`src/rtl/food_spawner.sv`:
```
// food_spawner
//   Places a new food item on the playfield. Draws candidate cells from the
//   free-running random generator and drops any that fall off the grid. It
//   checks each remaining candidate against the snake body through a
//   one-outstanding req/ack query port, then publishes the first free cell.
//
// Optional feature macro: FOOD_SCAN_FALLBACK_EN
//   When defined, running out of random attempts starts a raster scan from
//   (0,0) instead of failing immediately.
//
// Ports
//   clk, rst            clock; asynchronous active-low reset
//   randX, randY        random candidate coordinates, new every cycle
//   spawn_req           one-cycle spawn request (accepted only when idle)
//   occ_x, occ_y        coordinate under query, held until acknowledged
//   occ_req             one-cycle query strobe
//   occ_ack, occ_hit    query answer; hit=1 means the cell holds snake
//   food_x, food_y      current food position
//   food_valid          food position is live
//   spawn_done          one-cycle pulse, food placed
//   spawn_fail          one-cycle pulse, no free cell found
//   busy                high whenever the spawner is not idle
module food_spawner #(
    parameter int GRID_W    = 80,
    parameter int GRID_H    = 60,
    parameter int MAX_TRIES = 16
) (
    input  logic       clk,
    input  logic       rst,
    input  logic [6:0] randX,
    input  logic [6:0] randY,
    input  logic       spawn_req,
    output logic [6:0] occ_x,
    output logic [6:0] occ_y,
    output logic       occ_req,
    input  logic       occ_ack,
    input  logic       occ_hit,
    output logic [6:0] food_x,
    output logic [6:0] food_y,
    output logic       food_valid,
    output logic       spawn_done,
    output logic       spawn_fail,
    output logic       busy
);

`ifdef FOOD_SCAN_FALLBACK_EN
    typedef enum logic [2:0] {
        S_IDLE, S_SAMPLE, S_CHECK, S_SCAN, S_SCAN_WAIT, S_DONE, S_FAIL
    } state_t;
    localparam state_t S_EXH = S_SCAN;
`else
    typedef enum logic [2:0] {
        S_IDLE, S_SAMPLE, S_CHECK, S_DONE, S_FAIL
    } state_t;
    localparam state_t S_EXH = S_FAIL;
`endif

    localparam logic [7:0] W8   = 8'(GRID_W);
    localparam logic [7:0] H8   = 8'(GRID_H);
    localparam logic [7:0] MAXT = 8'(MAX_TRIES);

    state_t     state_q, state_d;
    logic [7:0] tries_q, tries_d;
    logic [6:0] occ_x_q, occ_x_d, occ_y_q, occ_y_d;
    logic [6:0] food_x_q, food_x_d, food_y_q, food_y_d;
    logic       occ_req_q, occ_req_d;
    logic       food_valid_q, food_valid_d;
    logic       spawn_done_q, spawn_done_d;
    logic       spawn_fail_q, spawn_fail_d;
    logic       busy_q, busy_d;

`ifdef FOOD_SCAN_FALLBACK_EN
    logic [6:0] scan_x_q, scan_x_d, scan_y_q, scan_y_d;
    logic       scan_last;
    assign scan_last = (scan_x_q == 7'(GRID_W - 1)) && (scan_y_q == 7'(GRID_H - 1));
`endif

    logic       in_range;
    logic [7:0] tries_inc;
    logic       exhausted;

    assign in_range  = ({1'b0, randX} < W8) && ({1'b0, randY} < H8);
    assign tries_inc = tries_q + 8'd1;
    // Evaluated on the miss that is being counted right now.
    assign exhausted = (tries_inc >= MAXT);

    always_comb begin
        state_d      = state_q;
        tries_d      = tries_q;
        occ_x_d      = occ_x_q;
        occ_y_d      = occ_y_q;
        food_x_d     = food_x_q;
        food_y_d     = food_y_q;
        food_valid_d = food_valid_q;
        occ_req_d    = 1'b0;
        spawn_done_d = 1'b0;
        spawn_fail_d = 1'b0;
`ifdef FOOD_SCAN_FALLBACK_EN
        scan_x_d     = scan_x_q;
        scan_y_d     = scan_y_q;
`endif
        case (state_q)
            S_IDLE: begin
                if (spawn_req) begin
                    state_d      = S_SAMPLE;
                    food_valid_d = 1'b0;
                    tries_d      = 8'd0;
`ifdef FOOD_SCAN_FALLBACK_EN
                    scan_x_d     = 7'd0;
                    scan_y_d     = 7'd0;
`endif
                end
            end
            S_SAMPLE: begin
                if (in_range) begin
                    occ_x_d   = randX;
                    occ_y_d   = randY;
                    occ_req_d = 1'b1;
                    state_d   = S_CHECK;
                end else begin
                    tries_d = tries_inc;
                    if (exhausted) state_d = S_EXH;
                end
            end
            S_CHECK: begin
                if (occ_ack) begin
                    if (!occ_hit) begin
                        state_d = S_DONE;
                    end else begin
                        tries_d = tries_inc;
                        state_d = exhausted ? S_EXH : S_SAMPLE;
                    end
                end
            end
`ifdef FOOD_SCAN_FALLBACK_EN
            S_SCAN: begin
                occ_x_d   = scan_x_q;
                occ_y_d   = scan_y_q;
                occ_req_d = 1'b1;
                state_d   = S_SCAN_WAIT;
            end
            S_SCAN_WAIT: begin
                if (occ_ack) begin
                    if (!occ_hit) begin
                        state_d = S_DONE;
                    end else if (scan_last) begin
                        state_d = S_FAIL;
                    end else begin
                        // Raster order: x fastest, wrap to next row.
                        if (scan_x_q == 7'(GRID_W - 1)) begin
                            scan_x_d = 7'd0;
                            scan_y_d = scan_y_q + 7'd1;
                        end else begin
                            scan_x_d = scan_x_q + 7'd1;
                        end
                        state_d = S_SCAN;
                    end
                end
            end
`endif
            S_DONE: begin
                food_x_d     = occ_x_q;
                food_y_d     = occ_y_q;
                food_valid_d = 1'b1;
                spawn_done_d = 1'b1;
                state_d      = S_IDLE;
            end
            S_FAIL: begin
                spawn_fail_d = 1'b1;
                state_d      = S_IDLE;
            end
            default: state_d = S_IDLE;
        endcase
        busy_d = (state_d != S_IDLE);
    end

    always_ff @(posedge clk or negedge rst) begin
        if (!rst) begin
            state_q      <= S_IDLE;
            tries_q      <= 8'd0;
            occ_x_q      <= 7'd0;
            occ_y_q      <= 7'd0;
            food_x_q     <= 7'd0;
            food_y_q     <= 7'd0;
            occ_req_q    <= 1'b0;
            food_valid_q <= 1'b0;
            spawn_done_q <= 1'b0;
            spawn_fail_q <= 1'b0;
            busy_q       <= 1'b0;
`ifdef FOOD_SCAN_FALLBACK_EN
            scan_x_q     <= 7'd0;
            scan_y_q     <= 7'd0;
`endif
        end else begin
            state_q      <= state_d;
            tries_q      <= tries_d;
            occ_x_q      <= occ_x_d;
            occ_y_q      <= occ_y_d;
            food_x_q     <= food_x_d;
            food_y_q     <= food_y_d;
            occ_req_q    <= occ_req_d;
            food_valid_q <= food_valid_d;
            spawn_done_q <= spawn_done_d;
            spawn_fail_q <= spawn_fail_d;
            busy_q       <= busy_d;
`ifdef FOOD_SCAN_FALLBACK_EN
            scan_x_q     <= scan_x_d;
            scan_y_q     <= scan_y_d;
`endif
        end
    end

    assign occ_x      = occ_x_q;
    assign occ_y      = occ_y_q;
    assign occ_req    = occ_req_q;
    assign food_x     = food_x_q;
    assign food_y     = food_y_q;
    assign food_valid = food_valid_q;
    assign spawn_done = spawn_done_q;
    assign spawn_fail = spawn_fail_q;
    assign busy       = busy_q;

endmodule

```
`config.mk`:
```
export PLATFORM = ihp-sg13g2
export DESIGN_NAME = food_spawner
export DESIGN_NICKNAME = d
export VERILOG_FILES = /design/src/rtl/food_spawner.sv
export SDC_FILE = /design/constraint.sdc
export NUM_CORES = 1
export LEC_CHECK = 0
export BUFFER_PORTS_ARGS = -buffer_cell sg13g2_buf_2
export CAP_MARGIN = 20
export CORE_MARGIN = 20
export CORE_UTILIZATION = 30
export DETAILED_ROUTE_END_ITERATION = 12
export GPL_ROUTABILITY_DRIVEN = 0
export GPL_TIMING_DRIVEN = 0
export HOLD_SLACK_MARGIN = 0.08
export PLACE_DENSITY = 0.55
export SYNTH_ARGS = -nofsm -noshare
export SYNTH_HDL_FRONTEND = slang
export SYNTH_SLANG_ARGS = --single-unit
```
`constraint.sdc`:
```
create_clock -name clk -period 1.2 [get_ports clk]
set_clock_uncertainty 0.1 [all_clocks]
set_input_delay 0 -clock clk [delete_from_list [all_inputs] [get_ports clk]]
set_output_delay 0 -clock clk [all_outputs]
set_load 0.02 [all_outputs]
```
Yosys cells after proc, flatten, opt, wreduce, memory -nomap -nowiden

Index checks and enable logic that the tools add are counted.

Flip-flop bits (word level): 44
Bits of input ports: 19
Output and inout port bits: 33
Word-level logic and storage cells: 49

Add/subtract/negate cells: 1
$lt $le $gt $ge: 3
Equal/unequal tests: 8
Multiplexer cells: 18
Reductions and logical operators: 8

Operators by type and width:

| kind                                                              | number |
|---|---|
| two-way mux 8 bit                                                 | 4 |
| case mux 8 bit (3 select lines)                                   | 1 |
| two-way mux 3 bit                                                 | 6 |
| case mux 3 bit (3 select lines)                                   | 1 |
| adder 8 x 1 -> 8 bit, second input constant                       | 1 |
| greater-or-equal comparator 8 x 5 -> 1 bit, second input constant | 1 |
| inequality test 2 bit, second input constant                      | 4 |
| less-than comparator 7 x 6 -> 1 bit, second input constant        | 1 |
| less-than comparator 7 bit, second input constant                 | 1 |
| == test 3 x 2 -> 1 bit, second input constant                     | 2 |
| nonzero test 3 bit                                                | 2 |
| two-way mux 1 bit                                                 | 5 |
| AND reduction 5 bit                                               | 1 |
| AND reduction 2 bit                                               | 2 |
| == test 3 x 1 -> 1 bit, second input constant                     | 1 |
| == test 3 bit, second input constant                              | 1 |
| logical NOT 3 bit                                                 | 1 |
| case mux 1 bit (2 select lines)                                   | 1 |
| nonzero test 2 bit                                                | 1 |
| logical AND 1 bit                                                 | 1 |

Longest topological paths before layout

Word-level depth: 7
Depth in mapped cells: 7
Depth with buffers taken out: 5

Worst setup path after synthesis

Ideal clock, no wire load.

Path type: flip-flop to flip-flop
Start: register state_q[1]
End: register tries_q[4]
Setup time: 0.124 ns
Arrival time: 0.934 ns
Data required time: 0.976 ns
Path slack: 0.043 ns
Cell stages (with the launch flop): 7
Buffers on the path: 1
Clock period less this slack: 1.157 ns
Cell sequence: dfrbpq_1 > buf_8 > nor2b_2 > nand2_2 > a221oi_1 > a21oi_1 > a21oi_2

Cells in the longest elaborated chain, start to end: 3
Elaborated cells between the ends (all ways): 10
Those cells by class: 6 x eq/ne; 1 x mux; 3 x reduce/logical

Ends and longest elaborated chain:

| item                                                                  | RTL line | text |
|---|---|---|
| start, declared                                                       | 62       | `state_t state_q, state_d;` |
| start signal, assigned                                                | 195      | `state_q <= state_d;` |
| == test 3 x 1 -> 1 bit, or another cell as far along                  | 102      | `case (state_q)` |
| inequality test 2 bit (no line) or nonzero test 3 bit (tied branches) | -        |  |
| AND reduction 5 bit (no line)                                         | -        |  |
| end signal, assigned                                                  | 196      | `tries_q <= tries_d;` |
| end, declared                                                         | 63       | `logic [7:0] tries_q, tries_d;` |

Parallel ways exist; a longest one is shown, timed or not.
A chain may end at the register's enable or synchronous reset.

Final worst setup path

Start: register state_q[1]
End: register tries_q[1]

Same word-level chain as after synthesis.

==> summary.txt <==
Worst setup path
  • Crit start category: register
  • Worst Path Class, Setup: register to register
  • WP data arrival: 1180 ps
  • Worst reg-to-reg path cell count: 8
  • CP required: 1210 ps
  • R2r endpoint: tries_q[1]
  • Critical R2R Launch: state_q[1]
  • R2R setup slack: 20 ps
  • Crit path max fanout: 8
  • Worst setup EP type: register

Die
  • Die area: 0.02209 sq mm
  • # IOs: 52
  • Die Height: 148.6 microns
  • # rows: 28
  • Starting Density: 30.97%
  • TAP cells: 0
  • Area of the core: 0.01143 sq mm
  • Die W: 148.6 microns

STA
  • Crit path time final: 1175 ps
  • RSZ-0062 raised after global routing: yes
  • Max Clock Freq: 0.8509 GHz
  • Total negative slack: 0 ps
  • Setup Viol. Count Final: 0
  • Hold Violations, Final: 0
  • Worst Max-Slew Pin Slew: 237.0 ps
  • Tcrit/Tclk final: 97.94%
  • Max-fanout violation count: 0
  • Max_slew headroom: 90.55%
  • Final Max Slew Viols: 0

Logic synthesis
  • Yosys warns: 1
  • Post-Synthesis Cells: 162
  • Avg Inst Size Synth: 21.85 sq um
  • Seq/Total Area, Yosys: 60.89%
  • Syn Nets: 181
  • Distinct cells, synth: 31
  • Ys flop type: dfrbpq_1
  • Mapped cell area: 0.003540 sq mm
  • Flops & latches, synth: 44

Route
  • Initial DRC count: 87
  • Drt total wl: 7.026 mm
  • Drc violations: 0
  • Vias per Instance: 5.481
  • Routed vias: 1480
  • Routed Antenna Nets: 0
  • Drt pass-1 iters: 4
  • WL per Instance: 26.02 microns

Global routing
  • GR Metal3 Demand/Resource: 7.749%
  • Largest net degree at the start of global routing: 9
  • Antenna violations before repair: 0
  • Most Used Layer, Global Route: Metal2
  • Vias in the first global route: 1692
  • Metal4 usage: 0%
  • GR Util Metal2: 10.91%
  • Gr ovfl total: 0
  • Global-route wire length before repair: 10.89 mm
  • Total global routing track utilization: 4.575%

Clock tree
  • Clk buf depth: 2
  • H-tree levels: 3
  • Clock transition at path regs: 50 ps
  • CTS root buf: buf_4
  • CTS buffer count: 9
  • Later-pin clock latency in the skew report: 230 ps
  • CTS sink cnt: 44
  • CTS tree: done

Final layout
  • Fill count: 716
  • N_diodes: 0
  • NumNets Final: 287
  • Share of cells above drive strength 1: 29.26%
  • Layout area overhead: 31.68%

Hold path
  • Hold path start: randY[6]
  • Hold endpoint: occ_req
  • Hold/Removal Path Class: input port to register
  • Hold Crit Depth: 6

Flow run
  • Max Cap Violations: 0

Pwr
  • Total power draw: 5.389 mW
  • Leak: 450.1 nW
  • Power Density: 1156 mW/mm^2
  • VDD IR-drop max: 0.01476 V

Placement
  • Port bufs: 51
  • HPWL Detailed: 5.130 mm

Status
  • Status: complete, no violations
-- final cells by class --
cell class | instances | area, sq um | area share [%]
clock buffer | 9 | 130.6 | 2.803
inverter | 10 | 54.43 | 1.168
sequential | 44 | 2163 | 46.40
clock inverter | 4 | 21.77 | 0.4671
multi-input combinational | 101 | 1228 | 26.35
buffer | 3 | 25.40 | 0.5450
timing repair buffer | 99 | 1038 | 22.27
-- power by group --
part	internal, mW	switching [mW]
clock network	0.285	0.324
logic	0.961	0.847
registers	2.75	0.224
-- worst max path at each step --
stage                from          to  slack [ps]  cells past startpoint
6_report       state_q[1]  tries_q[1]          20                      8
3_5_place_dp   state_q[1]  tries_q[4]        -360                      7
5_1_grt        state_q[1]  tries_q[1]         -50                      8
4_1_cts        state_q[0]  tries_q[1]         0.7                      8
2_1_floorplan  state_q[1]  tries_q[4]          40                      6
3_3_place_gp   state_q[2]   food_x[0]        -170                      5
-- worst max-delay path: stages, from the launching register on --
cell and delay [ps]:
dfrbpq_2 200, buf_8 80, and2_1 60, or3_1 130, a221oi_1 110, buf_2 130
buf_8 80, nand4_1 100, o21ai_1 50
-- cells in the final DEF (no fill, tap or decap) --
cell type / instances
buf_2: 53
dfrbpq_1: 40
mux2_1: 28
buf_1: 26
dlygate4sd3_1: 18
inv_1: 14
o21ai_1: 12
buf_4: 11
nand2b_1: 8
a21oi_1: 8
nor2_1: 7
and2_1: 7
dfrbpq_2: 4
nand2_1: 3
nand3_1: 3
buf_8: 3
nor2_2: 2
nand4_1: 2
nand2_2: 2
and4_1: 2
nor3_1: 2
a221oi_1: 2
xor2_1: 2
and3_2: 1
and2_2: 1
a21o_1: 1
nor2b_2: 1
nor4_1: 1
nand3b_1: 1
or3_1: 1
or2_1: 1
a22oi_1: 1
and3_1: 1
a21oi_2: 1
-- metal layers --
metal / share of wire (%) / wire (microns) / vias to the layer above
Metal3: 46 / 3202 / 14
Metal1: - / - / 808
Metal5: 0 / 0 / -
Metal4: 0.63 / 44 / 0
Metal2: 54 / 3779 / 658
-- repair_timing --
item | 4_1_cts | 5_1_grt
pin swaps | 5 | 4
gates resized for setup | 15 | 5
hold endpoints to repair | 19 | 0
setup endpoints to repair | 33 | 22
setup buffers | 16 | 5
hold buffers | 18 | 0
-- state kept, by name, summed over array words and instances, names as in the netlist --
signal and flops:
busy 1, occ_y 7, occ_x 7, spawn_done 1, spawn_fail 1, food_y 7
occ_req 1, food_x 7, food_valid 1, tries_q 8, state_q 3
-- metrics by stage --
step | instances | worst slack [ps] | hold slack (ps) | util, % | area, sq um
5_1_grt | 270 | -54.88 | 173.6 | 40.78 | 4661
4_1_cts | 268 | 0.7150 | 150.3 | 40.54 | 4634
2_1_floorplan | 162 | 42.50 | -2.992 | - | 3540
3_3_place_gp | 213 | -168.7 | 92.20 | 35.02 | 4003
6_report | 270 | 24.73 | 165.6 | 40.78 | 4661
3_5_place_dp | 225 | -365.0 | 95.07 | 35.78 | 4090
-- kinds of logic (layout without fill, tap and decap cells) --
group	after synthesis	in the layout	synth area share, %
simple gates	46	46	12.30
xor+xnor	2	2	0.8201
mux	28	28	14.35
buf+inv	17	125	4.613
flops	44	44	60.89
compound gates	25	25	7.021
-- synth_stat cells (2+ instances only) --
cell type | n | area (sq um)
nand4_1 | 2 | 21.77
nor3_1 | 2 | 18.14
nor2_1 | 9 | 65.32
a21oi_1 | 8 | 72.58
nand3_1 | 3 | 27.22
inv_1 | 10 | 54.43
nand2_2 | 2 | 21.77
o21ai_1 | 12 | 108.9
a221oi_1 | 2 | 29.03
and2_1 | 7 | 63.50
nand2_1 | 3 | 21.77
buf_2 | 2 | 18.14
and4_1 | 2 | 29.03
buf_1 | 3 | 21.77
nand2b_1 | 8 | 72.58
dfrbpq_1 | 44 | 2156
xor2_1 | 2 | 29.03
mux2_1 | 28 | 508.0
Note: power is estimated with default switching activity, not from simulation.
